File: src/rtl/vm2002_common_pkg.sv
// Shared vm2002 types: coin encoding, change-dispenser state/status, coin values.
package vm2002_common_pkg;

  typedef enum logic [1:0] {
    COIN_NONE    = 2'd0,
    COIN_NICKEL  = 2'd1,
    COIN_DIME    = 2'd2,
    COIN_QUARTER = 2'd3
  } coins_t;

  typedef enum logic [1:0] {
    CD_IDLE     = 2'd0,
    CD_SELECT   = 2'd1,
    CD_DISPENSE = 2'd2,
    CD_DONE     = 2'd3
  } cd_state_t;

  typedef enum logic [1:0] {
    CS_OK    = 2'd0,
    CS_SHORT = 2'd1,
    CS_FAULT = 2'd2,
    CS_ABORT = 2'd3
  } change_status_t;

  localparam int COIN_VAL_W = 5;
  localparam logic [COIN_VAL_W-1:0] NICKEL_VAL  = 5'd5;
  localparam logic [COIN_VAL_W-1:0] DIME_VAL    = 5'd10;
  localparam logic [COIN_VAL_W-1:0] QUARTER_VAL = 5'd25;

  function automatic logic [COIN_VAL_W-1:0] coin_value(input coins_t c);
    case (c)
      COIN_NICKEL:  coin_value = NICKEL_VAL;
      COIN_DIME:    coin_value = DIME_VAL;
      COIN_QUARTER: coin_value = QUARTER_VAL;
      default:      coin_value = '0;
    endcase
  endfunction

endpackage

File: src/rtl/vm2002_coin_tube.sv
// One coin tube: saturating load-add and a decrement that never wraps below 0.
module vm2002_coin_tube #(
  parameter int CNT_W = 8
) (
  input  logic             clk,
  input  logic             hrst_n,
  input  logic             load_en,
  input  logic [CNT_W-1:0] load_count,
  input  logic             dec_en,
  output logic [CNT_W-1:0] cnt,
  output logic             sat
);

  localparam logic [CNT_W-1:0] ONE = CNT_W'(1);

  logic [CNT_W-1:0] cnt_q, cnt_d;
  logic [CNT_W:0]   sum;

  // Carry out of the widened sum is the saturation indicator.
  always_comb begin
    sum   = {1'b0, cnt_q} + {1'b0, load_count};
    sat   = sum[CNT_W];
    cnt_d = cnt_q;
    if (load_en)
      cnt_d = sat ? '1 : sum[CNT_W-1:0];
    else if (dec_en && (cnt_q != '0))
      cnt_d = cnt_q - ONE;
  end

  always_ff @(posedge clk or negedge hrst_n) begin
    if (!hrst_n) cnt_q <= '0;
    else         cnt_q <= cnt_d;
  end

  assign cnt = cnt_q;

endmodule

File: src/rtl/vm2002_change_dispenser.sv
// Greedy coin-return sequencer with per-denomination tubes.
// Optional VM2002_EXACT_CHANGE_EN adds a registered exact_change flag.
module vm2002_change_dispenser
  import vm2002_common_pkg::*;
#(
  parameter int BAL_W       = 16,
  parameter int CNT_W       = 8,
  parameter int ACK_TIMEOUT = 64
) (
  input  logic             clk,
  input  logic             hrst_n,
  input  logic             srst,
  input  logic             req_valid,
  input  logic [BAL_W-1:0] req_amount,
  output logic             req_ready,
  output logic             done,
  output logic [1:0]       done_status,
  output logic [BAL_W-1:0] remaining,
  output coins_t           coin_out,
  output logic             coin_valid,
  input  logic             coin_ack,
  input  logic             load_valid,
  input  coins_t           load_coin,
  input  logic [CNT_W-1:0] load_count,
  output logic             load_err,
`ifdef VM2002_EXACT_CHANGE_EN
  output logic             exact_change,
`endif
  output logic [CNT_W-1:0] nickel_cnt,
  output logic [CNT_W-1:0] dime_cnt,
  output logic [CNT_W-1:0] quarter_cnt
);

  localparam int TMO_W = (ACK_TIMEOUT > 1) ? $clog2(ACK_TIMEOUT) : 1;
  localparam logic [TMO_W-1:0] TMO_LAST = TMO_W'(ACK_TIMEOUT - 1);

  cd_state_t        state_q, state_d;
  change_status_t   status_q, status_d;
  coins_t           coin_q, coin_d, pick;
  logic [BAL_W-1:0] rem_q, rem_d, coin_val;
  logic [TMO_W-1:0] tmo_q, tmo_d;
  logic             load_err_q, load_err_d;
  logic             load_ok;

  // Tube index 0/1/2 holds nickels/dimes/quarters, i.e. coin code i+1.
  logic [2:0][CNT_W-1:0] cnt;
  logic [2:0]            load_en, dec_en, sat;

  assign load_ok = load_valid && (state_q == CD_IDLE) && (load_coin != COIN_NONE);

  for (genvar i = 0; i < 3; i++) begin : g_tube
    assign load_en[i] = load_ok && (load_coin == coins_t'(2'(i + 1)));
    assign dec_en[i]  = (state_q == CD_DISPENSE) && coin_ack && (coin_q == coins_t'(2'(i + 1)));
    vm2002_coin_tube #(.CNT_W(CNT_W)) u_tube (
      .clk        (clk),
      .hrst_n     (hrst_n),
      .load_en    (load_en[i]),
      .load_count (load_count),
      .dec_en     (dec_en[i]),
      .cnt        (cnt[i]),
      .sat        (sat[i])
    );
  end

  assign load_err_d = load_valid && (!load_ok || |(load_en & sat));

  // Greedy pick: largest coin that fits the balance and is in stock.
  always_comb begin
    pick = COIN_NONE;
    if      (rem_q >= BAL_W'(QUARTER_VAL) && cnt[2] != '0) pick = COIN_QUARTER;
    else if (rem_q >= BAL_W'(DIME_VAL)    && cnt[1] != '0) pick = COIN_DIME;
    else if (rem_q >= BAL_W'(NICKEL_VAL)  && cnt[0] != '0) pick = COIN_NICKEL;
  end

  assign coin_val = BAL_W'(coin_value(coin_q));

  always_ff @(posedge clk or negedge hrst_n) begin
    if (!hrst_n) begin
      state_q    <= CD_IDLE;
      status_q   <= CS_OK;
      coin_q     <= COIN_NONE;
      rem_q      <= '0;
      tmo_q      <= '0;
      load_err_q <= 1'b0;
    end else begin
      state_q    <= state_d;
      status_q   <= status_d;
      coin_q     <= coin_d;
      rem_q      <= rem_d;
      tmo_q      <= tmo_d;
      load_err_q <= load_err_d;
    end
  end

  always_comb begin
    state_d  = state_q;
    status_d = status_q;
    coin_d   = coin_q;
    rem_d    = rem_q;
    tmo_d    = tmo_q;
    case (state_q)
      CD_IDLE: begin
        if (req_valid) begin
          rem_d   = req_amount;
          state_d = CD_SELECT;
        end
      end
      CD_SELECT: begin
        tmo_d = '0;
        if (srst) begin
          state_d  = CD_DONE;
          status_d = CS_ABORT;
        end else if (rem_q == '0) begin
          state_d  = CD_DONE;
          status_d = CS_OK;
        end else if (pick != COIN_NONE) begin
          coin_d  = pick;
          state_d = CD_DISPENSE;
        end else begin
          state_d  = CD_DONE;
          status_d = CS_SHORT;
        end
      end
      CD_DISPENSE: begin
        // An ack coinciding with srst still pays the coin before aborting.
        if (coin_ack) begin
          rem_d   = (rem_q > coin_val) ? rem_q - coin_val : '0;
          state_d = CD_SELECT;
        end else if (!srst) begin
          if (tmo_q == TMO_LAST) begin
            state_d  = CD_DONE;
            status_d = CS_FAULT;
          end else begin
            tmo_d = tmo_q + TMO_W'(1);
          end
        end
        if (srst) begin
          state_d  = CD_DONE;
          status_d = CS_ABORT;
        end
      end
      default: state_d = CD_IDLE;
    endcase
  end

  always_comb begin
    req_ready   = (state_q == CD_IDLE);
    done        = (state_q == CD_DONE);
    coin_valid  = (state_q == CD_DISPENSE);
    coin_out    = coin_valid ? coin_q : COIN_NONE;
    done_status = status_q;
    remaining   = rem_q;
    load_err    = load_err_q;
    nickel_cnt  = cnt[0];
    dime_cnt    = cnt[1];
    quarter_cnt = cnt[2];
  end

`ifdef VM2002_EXACT_CHANGE_EN
  logic exact_q, exact_d;

  assign exact_d = (cnt[0] == '0) || ((cnt[1] == '0) && (cnt[0] < CNT_W'(2)));

  always_ff @(posedge clk or negedge hrst_n) begin
    if (!hrst_n) exact_q <= 1'b1;
    else         exact_q <= exact_d;
  end

  assign exact_change = exact_q;
`endif

endmodule

File: config.mk
export PLATFORM = asap7
export DESIGN_NAME = vm2002_change_dispenser
export DESIGN_NICKNAME = d
export VERILOG_FILES = /design/src/rtl/vm2002_common_pkg.sv /design/src/rtl/vm2002_coin_tube.sv /design/src/rtl/vm2002_change_dispenser.sv
export SDC_FILE = /design/constraint.sdc
export NUM_CORES = 1
export LEC_CHECK = 0
export BUFFER_PORTS_ARGS = -buffer_cell BUFx2_ASAP7_75t_R
export CELL_PAD_IN_SITES_DETAIL_PLACEMENT = 0
export CELL_PAD_IN_SITES_GLOBAL_PLACEMENT = 1
export CORE_ASPECT_RATIO = 0.9
export CORE_UTILIZATION = 42
export CORNER = BC
export DETAILED_ROUTE_END_ITERATION = 8
export GPL_TIMING_DRIVEN = 0
export PLACE_DENSITY_LB_ADDON = 0.1
export SYNTH_ARGS = -nofsm -noshare
export SYNTH_HDL_FRONTEND = slang
export SYNTH_SLANG_ARGS = --single-unit
File: constraint.sdc
# times in ps, capacitances in fF
create_clock -name clk -period 300 [get_ports clk]
set_clock_uncertainty 15 [all_clocks]
set_input_delay 15 -clock clk [delete_from_list [all_inputs] [get_ports clk]]
set_output_delay 15 -clock clk [all_outputs]
set_load 0.5 [all_outputs]
==> results of run 1 <==
==> sequential cells by signal, summed over array words and instances, names as in the netlist <==
| name | flops |
|---|---|
| g_tube.u_tube.cnt | 24 |
| coin_q | 2 |
| load_err | 1 |
| remaining | 16 |
| state_q | 2 |
| tmo_q | 6 |
| done_status | 2 |
==> timing repair <==
| action | CTS | global route |
|---|---|---|
| endpoints found under the hold margin | 68 | 1 |
| gates resized for setup | 7 | 5 |
| setup buffers | 12 | 8 |
| endpoints found under the setup margin | 26 | 24 |
| cloned | 1 | 1 |
| hold buffers | 53 | 1 |
| pin swaps | 5 | 15 |
==> critical path: stages, from the launching register on <==
cell         delay (ps)
DFFASRHQNx1          51
INVx1                14
AOI22x1              11
OR2x2                20
MAJx2                21
FAx1                 20
INVx1                11
MAJx2                21
AO21x1               15
NAND2x1               8
MAJx2                26
NOR2x2               16
AO32x1               29
AOI22x1              10
==> area by class of cell <==
| class | count | area share [%] |
|---|---|---|
| multi-input cells | 402 | 50.2 |
| flip-flops and latches | 53 | 22.6 |
| repair buffers | 150 | 12.8 |
| inverters | 88 | 4.67 |
| plain buffers | 35 | 3.31 |
| well taps | 90 | 2.95 |
| tie cells | 53 | 2.61 |
| clock buffers | 5 | 0.574 |
| clock inverters | 3 | 0.279 |
==> through the flow <==
| step | hold slack [ps] | instance area (sq um) | std cells | setup WS [ps] |
|---|---|---|---|---|
| 6_report | -1.20 | 88.9 | 879 | -3.13 |
| 4_1_cts | 0.893 | 88.1 | 870 | -3.73 |
| 3_3_place_gp | 14.5 | 82.1 | 796 | -21.2 |
| 2_1_floorplan | -16.9 | 74.1 | 632 | -2.87 |
| 3_5_place_dp | 14.7 | 82.1 | 796 | -22.5 |
| 5_1_grt | 0.258 | 88.9 | 879 | -11.8 |
==> worst max path at each step <==
stage | from | end | slack, ps | cells past startpoint
floorplan | g_tube[2].u_tube.cnt[1] | g_tube[2].u_tube.cnt[6] | -3 | 13
global placement | g_tube[2].u_tube.cnt[0] | g_tube[2].u_tube.cnt[6] | -21 | 13
detailed placement | g_tube[2].u_tube.cnt[0] | g_tube[2].u_tube.cnt[6] | -22 | 13
CTS | g_tube[2].u_tube.cnt[0] | g_tube[2].u_tube.cnt[6] | -4 | 13
global route | g_tube[2].u_tube.cnt[0] | g_tube[2].u_tube.cnt[6] | -12 | 13
finish | g_tube[2].u_tube.cnt[1] | g_tube[2].u_tube.cnt[6] | -3 | 13
==> per-layer routing <==
layer,up-vias,track usage [%],share of wire [%]
M2,3568,23.4,41
M3,415,18.8,48
M7,-,0,0
M1,2390,-,-
M4,66,2.01,8.4
M6,0,0,0
M5,0,2.72,3.3
==> power breakdown <==
group / switching, mW / internal [mW] / total, mW / leakage (nW)
registers: 0.127 / 0.418 / 0.544 / 6.30
logic: 0.764 / 0.822 / 1.59 / 46.3
clock network: 0.100 / 0.0471 / 0.147 / 0.560
total: 0.991 / 1.29 / 2.28 / 53.2
==> placed cells by master (no fill, tap or decap), types with 27 or more instances in the layout <==
cell type      n
BUFx2        156
INVx1         73
DFFASRHQNx1   53
TIEHIx1       53
AO21x1        42
NAND2x1       41
AND2x2        30
OA21x2        29
XNOR2x2       27
==> cells by family (layout without fill, tap and decap cells) <==
logic type	Yosys count	after routing	share of synthesized area, %
AO/OA/AOI/OAI	170	170	27.0
XOR/XNOR	29	29	6.49
adder cells (fa/ha/maj)	23	23	5.02
buffers and inverters	124	281	9.82
flip-flops	53	53	28.0
other	1	53	0.0610
AND/OR/NAND/NOR	180	180	23.6
==> impl_metrics.json, run 1 <==
{
  "outcome": "finished, violations left",
  "violations": "negative hold slack, negative setup slack",
  "critPathKind": "reg -> reg",
  "max_freq_mhz": 3300,
  "postRouteAntennaNets": 0,
  "yosysSeqAreaShare_pct": 28.0,
  "synth.distinct_cells": 40,
  "fp-row-count": 45,
  "seqCellArea_sq_um": 20.1,
  "first_global_vias": 5883,
  "clk_path_buf_depth": 2,
  "power_mw": 2.28,
  "post-route-min-period_ps": 303,
  "maxCapViolCount": 0,
  "ir_worst_vdd_uv": 5890,
  "holdWs_ps": -1.20,
  "async_reset_ff_share_pct": 100,
  "multi_input_area_sq_um": 44.7,
  "grt_util_all_layers_pct": 9.61,
  "rsz0062_at_grt": "yes",
  "timing.final.crit_share_pct": 101,
  "leakage_nw": 53.2,
  "num_antenna_cells": 0,
  "synth_ff_type": "DFFASRHQNx1",
  "grt_max_degree": 54,
  "cp.required_ps": 321,
  "critical_path_arrival_ps": 324,
  "h-tree-depth": 2,
  "clk_latency_ps": 48,
  "root_buffer": "BUFx4",
  "yosysMostFrequentCell": "INVx1",
  "m3_wirelength_microns": 868,
  "r2r_end": "g_tube[2].u_tube.cnt[6]",
  "utilization_pct": 53.4,
  "powerDensity_mw_per_mm2": 25600,
  "boundaryPins": 80,
  "critPathCaptureType": "flop",
  "synthesis.instances": 580,
  "r2r-start": "g_tube[2].u_tube.cnt[1]",
  "cts_sinks": 53,
  "grt_first_pass_wirelength_mm": 2.83,
  "core_area_sq_um": 167,
  "via_count": 6439,
  "detailed_place_hpwl_mm": 1.34,
  "layout.nets": 828,
  "yosysWarnings": 1,
  "cts_buffers": 5,
  "synth_seq_cells": 53,
  "worstPathMaxFanout": 7,
  "grt_overflow": 0,
  "relSlewSlack_pct": 39.5,
  "synth.area.top_cells": "DFFASRHQNx1, XNOR2x2, AO21x1",
  "die_w_microns": 15.8,
  "vias_per_cell": 7.33,
  "synth_top_area_share_pct": 28.0,
  "reg2reg_depth": 13,
  "synth_top_area_cell": "DFFASRHQNx1",
  "clkTransAtPathRegs_ps": 23,
  "hp-class": "in -> async",
  "syn_area_sq_um": 71.7,
  "slew_viol_final": 0,
  "hold_viol_final": 2,
  "area_delta_synth_final_pct": 24.0,
  "wire_per_inst_microns": 2.07,
  "setup_viol": 3,
  "portBuffers": 74,
  "drc": 0,
  "wl_m4_microns": 154,
  "m2Wirelength_microns": 739,
  "fillCellCount": 948,
  "die_h_microns": 14.4,
  "start_util_pct": 43.0,
  "die_area_sq_um": 227,
  "ys_top_cells_by_count": "INVx1, DFFASRHQNx1, AO21x1",
  "cts_tree": "done",
  "layout-drive-gt1-share_pct": 43.7,
  "firstDrtPassIters": 3,
  "timing.reg2reg.setup_slack_ps": -3,
  "finalWorstSetupSlack_ps": -3.13,
  "syn_avg_cell_area_sq_um": 0.124,
  "setup_tns_ps": -5.74,
  "first_iter_violations": 219,
  "worst_slew_pin_slew_ps": 194,
  "start_kind": "flop",
  "routed_wl_mm": 1.82,
  "place_congestion": 0.560
}
(Power assumes the default switching activity.)
==> run 2, diff against run 1 <==
- CORE_ASPECT_RATIO: 0.9 -> 0.6
==> impl_metrics.json, run 2 (synthesized netlist as in run 1, its figures left out) <==
{
  "area_delta_synth_final_pct": 25.1,
  "timing.final.crit_share_pct": 103,
  "start_util_pct": 42.7,
  "max_freq_mhz": 3240,
  "cp.required_ps": 319,
  "seqPwrFrac_pct": 22.8,
  "setup_viol": 13,
  "pre_cts_slack_ps": -24.9,
  "core_area_sq_um": 168,
  "power.switching_mw": 1.02,
  "drc": 0,
  "cts_buffers": 5,
  "setup_tns_ps": -72.4,
  "fin_area_sq_um": 89.7,
  "hp-start": "load_count[0]",
  "setup.worst_path.start": "g_tube[2].u_tube.cnt[1]",
  "wire_per_inst_microns": 2.28,
  "die_h_microns": 12.1,
  "layout-drive-gt1-share_pct": 44.5,
  "h-tree-depth": 2,
  "reg2reg_depth": 14,
  "maxCapViolCount": 0,
  "relSlewSlack_pct": 33.5,
  "critical_path_depth": 14,
  "critPathCaptureType": "flop",
  "grt_first_pass_wirelength_mm": 3.04,
  "slew_viol_final": 0,
  "critPathKind": "reg -> reg",
  "grt_max_degree": 54,
  "swShare_pct": 43.0,
  "cts_tree": "done",
  "postRouteAntennaNets": 0,
  "detailed_place_hpwl_mm": 1.48,
  "cts_sinks": 53,
  "die_area_sq_um": 229,
  "vias_per_cell": 7.59,
  "layout.nets": 834,
  "clk_latency_ps": 47,
  "crit_path_top_delay_cell": "DFFASRHQNx1",
  "power_frac_comb_pct": 69.4,
  "hold_viol_final": 0,
  "boundaryPins": 80,
  "fp-row-count": 37,
  "critical_path_arrival_ps": 328,
  "cp_top_family": "adder cells",
  "ir_worst_vdd_uv": 6850,
  "post-route-min-period_ps": 309,
  "holdWs_ps": 1.49,
  "leakage_nw": 54.8,
  "wl_m4_microns": 230,
  "stdcell_count": 869,
  "rsz0062_at_grt": "yes",
  "grt_overflow": 0,
  "r2r-start": "g_tube[2].u_tube.cnt[1]",
  "clk_path_buf_depth": 2,
  "power_mw": 2.38,
  "utilization_pct": 53.5,
  "hp-class": "in -> reg",
  "placedInstanceArea_sq_um": 81.6,
  "holdPathStages": 4,
  "largest_reg_flops": 24,
  "first_iter_violations": 221,
  "num_antenna_cells": 0,
  "first_global_vias": 5845,
  "powerDensity_mw_per_mm2": 26500,
  "portBuffers": 74,
  "start_kind": "flop",
  "clkTransAtPathRegs_ps": 24,
  "grt_util_all_layers_pct": 10.4,
  "place_congestion": 0.563,
  "finalWorstSetupSlack_ps": -9.04,
  "die_w_microns": 18.9,
  "routed_wl_mm": 1.98,
  "cp_num_buf_inv": 3,
  "via_count": 6595,
  "worst_slew_pin_slew_ps": 213,
  "power.internal_mw": 1.36,
  "place_inst": 780,
  "slowest_delay_ps": 45,
  "worstPathMaxFanout": 7,
  "worstPathCellList": "BUFx6f, INVx3, AOI22x1, OR2x2, MAJx2, FAx1, INVx1, MAJx2, AO21x1, NAND2x1, MAJx2, NOR2x2, AO32x1, AOI22x1",
  "outcome": "finished, violations left",
  "p_clk_share_pct": 7.8,
  "cpMostUsedCell": "MAJx2",
  "m3_wirelength_microns": 821,
  "violations": "negative setup slack",
  "final_cell_mix": "BUFx2, INVx1, DFFASRHQNx1, TIEHIx1, AO21x1",
  "m2Wirelength_microns": 895,
  "root_buffer": "BUFx4",
  "final_common_cell": "BUFx2",
  "firstDrtPassIters": 3
}
## run 2: final timing paths
path / end / slack, ps
max in group asynchronous: remaining[0] / 212
worst max register to register: g_tube[2].u_tube.cnt[6] / -9
min in group asynchronous: remaining[12] / 3
worst max-delay path: g_tube[2].u_tube.cnt[6] / -9
worst min-delay path: g_tube[1].u_tube.cnt[1] / 1
worst min register to register: tmo_q[5] / 26
## run 2: tightest hold or removal path: cells and delay by family
kind / cells / cell delay [ps]
buffers and inverters: 1 / 19
adders and majority gates: 1 / 11
AOI/OAI and AO/OA: 1 / 17
and+or+nand+nor: 1 / 14
## run 2: power groups by stage
stage	Combinational, mW	Clock (mW)	Sequential (mW)
after floorplan	1.21	0	0.543
after global placement	1.46	0	0.563
after detailed placement	1.47	0	0.566
after CTS	1.59	0.188	0.542
after global routing	1.72	0.196	0.551
final	1.65	0.186	0.541
## run 2: area by class of cell
type | count | area (sq um)
clock buffers | 7 | 0.977
well taps | 74 | 2.16
multi-input cells | 402 | 44.8
clock inverters | 1 | 0.0875
tie cells | 53 | 2.32
fillers | 956 | 78.0
repair buffers | 155 | 12.0
plain buffers | 36 | 3.09
inverters | 88 | 4.26
flip-flops and latches | 53 | 20.1
## run 2: timing repair
action / in CTS / in global routing
pin swaps: 14 / 18
hold buffers: 51 / 1
gates resized for setup: 14 / 9
cloned: 2 / 0
endpoints found under the hold margin: 57 / 14
setup buffers: 13 / 14
endpoints found under the setup margin: 25 / 24
## run 2: layer usage
metal  part of all wire, %  track usage [%]
M3                      41             17.7
M5                     1.8             1.49
M4                      12             3.26
M2                      45             28.6
M6                       0                0
M7                       0                0
==> run 3, diff against run 2 <==
- GPL_TIMING_DRIVEN: 0 -> not set
==> impl_metrics.json, run 3 (synthesized netlist as in run 1, its figures left out) <==
{
  "rsz0062_at_grt": "yes",
  "postRouteAntennaNets": 0,
  "first_global_vias": 5905,
  "detailed_place_hpwl_mm": 1.53,
  "die_h_microns": 12.1,
  "ir_worst_vdd_uv": 6300,
  "maxCapViolCount": 0,
  "vias_per_cell": 7.63,
  "stdcell_count": 855,
  "first_iter_violations": 208,
  "via_count": 6521,
  "grt_overflow": 0,
  "hp-class": "in -> async",
  "h-tree-depth": 2,
  "seqPwrFrac_pct": 24.4,
  "worstPathCellList": "INVx1, AOI22x1, OR2x2, MAJx2, FAx1, INVx1, MAJx2, AO21x1, NAND2x1, MAJx2, NOR2x2, AO32x1, AOI22x1",
  "holdWs_ps": -1.47,
  "fp-row-count": 37,
  "die_w_microns": 18.9,
  "finalWorstSetupSlack_ps": -1.03,
  "slew_viol_final": 0,
  "wl_m4_microns": 264,
  "grt_max_degree": 54,
  "m2Wirelength_microns": 860,
  "layout.nets": 820,
  "timing.final.crit_share_pct": 100,
  "multi_input_area_sq_um": 44.6,
  "root_buffer": "BUFx4",
  "boundaryPins": 80,
  "clk_path_buf_depth": 2,
  "cpMostUsedCell": "MAJx2",
  "worstPathMaxFanout": 7,
  "place_congestion": 0.583,
  "post-route-min-period_ps": 301,
  "seqCellArea_sq_um": 20.1,
  "routed_wl_mm": 1.94,
  "clk_latency_ps": 46,
  "utilization_pct": 52.5,
  "clkTransAtPathRegs_ps": 24,
  "place_inst": 793,
  "outcome": "finished, violations left",
  "p_clk_share_pct": 7.9,
  "layout-drive-gt1-share_pct": 42.9,
  "setup_viol": 1,
  "start_kind": "flop",
  "final_cell_mix": "BUFx2, INVx1, DFFASRHQNx1, TIEHIx1, BUFx3",
  "slowest_delay_ps": 49,
  "cp_top_family": "adder cells",
  "die_area_sq_um": 229,
  "power.internal_mw": 1.32,
  "fillCellCount": 948,
  "final_common_cell": "BUFx2",
  "powerDensity_mw_per_mm2": 26300,
  "grt_first_pass_wirelength_mm": 3.03,
  "firstDrtPassIters": 3,
  "crit_path_top_delay_cell": "DFFASRHQNx1",
  "portBuffers": 79,
  "cts_tree": "done",
  "critPathKind": "reg -> reg",
  "power.switching_uw": 996,
  "grt_util_all_layers_pct": 10.2,
  "area_delta_synth_final_pct": 22.8,
  "violations": "negative hold slack, negative setup slack",
  "hold_viol_final": 2,
  "start_util_pct": 42.7,
  "drc": 0,
  "power_frac_comb_pct": 67.8,
  "num_antenna_cells": 0,
  "critPathCaptureType": "flop",
  "cp_num_buf_inv": 2,
  "leakage_nw": 52.9,
  "cp.required_ps": 318,
  "core_area_sq_um": 168,
  "worst_slew_pin_slew_ps": 201,
  "cts_buffers": 5,
  "swShare_pct": 43.0,
  "largest_reg_flops": 24,
  "critical_path_arrival_ps": 319,
  "max_freq_mhz": 3320,
  "cts_sinks": 53,
  "wire_per_inst_microns": 2.27,
  "relSlewSlack_pct": 37.3,
  "m3_wirelength_microns": 778
}
-- run 3: changes by cell type in the layout (fill, tap and decap cells not counted), sizes merged --
cell,delta
BUF,-14
-- run 3: layout make-up --
type / count / area share (%)
well taps: 74 / 2.45
inverters: 88 / 4.67
repair buffers: 177 / 15.6
tie cells: 53 / 2.63
flip-flops and latches: 53 / 22.8
clock inverters: 1 / 0.0993
clock buffers: 7 / 1.11
multi-input cells: 402 / 50.7
-- run 3: through the flow --
stage / worst slack (ps) / setup TNS (ps) / power (mW) / hold slack (ps) / cell area [sq um]
6_report: -1.03 / -1.03 / 2.31 / -1.47 / 88.1
5_1_grt: -10.1 / -29.3 / 2.40 / 1.56 / 88.1
4_1_cts: -1.11 / -1.11 / 2.30 / 0.638 / 87.9
3_5_place_dp: 2.80 / 0 / 2.10 / 14.8 / 83.0
3_3_place_gp: 5.87 / 0 / 2.09 / 14.6 / 83.0
2_1_floorplan: -2.87 / -5.84 / 1.75 / -16.9 / 74.1
-- run 3: path summary, 6_finish.rpt --
path                                         start                 endpoint  slack [ps]  cells after the start
min reg2reg                               tmo_q[5]                 tmo_q[5]          25                      1
min                                         hrst_n            remaining[12]          -1                      2
max in group asynchronous                   hrst_n                 tmo_q[5]         228                      2
max reg2reg                g_tube[2].u_tube.cnt[1]  g_tube[2].u_tube.cnt[6]          -1                     13
max                        g_tube[2].u_tube.cnt[1]  g_tube[2].u_tube.cnt[6]          -1                     13
min in group clk                     load_count[6]  g_tube[0].u_tube.cnt[6]           3                      4
-- run 3: worst reg2reg max path: cells and delay by family, from the launching register on --
| kind | cells | stage delay, ps |
|---|---|---|
| AO/OA/AOI/OAI | 4 | 67 |
| adder cells (fa/ha/maj) | 4 | 88 |
| buffers and inverters | 2 | 26 |
| flip-flops | 1 | 49 |
| AND/OR/NAND/NOR | 3 | 43 |
-- run 3: repair_timing --
item,4_1_cts,5_1_grt
pin swaps,0,1
hold buffers,51,0
resized for setup,0,1
endpoints found under the setup margin,2,15
setup buffers,1,2
hold endpoints to repair,62,0
-- run 3: power by group through the flow --
stage	registers, mW	logic (mW)	clock network, mW
after floorplan	0.543	1.21	0
after global placement	0.571	1.52	0
after detailed placement	0.571	1.53	0
after CTS	0.563	1.56	0.185
after global routing	0.573	1.64	0.191
final	0.564	1.57	0.182
-- run 3: routing by layer --
layer  GRT usage (%)  share of wire, %  vias up
M2              27.5                44     3606
M4              4.25                14       53
M6                 0                 0        0
M5              1.55               2.0        0
M3              17.2                40      488
M7                 0                 0        -
M1                 -                 -     2374
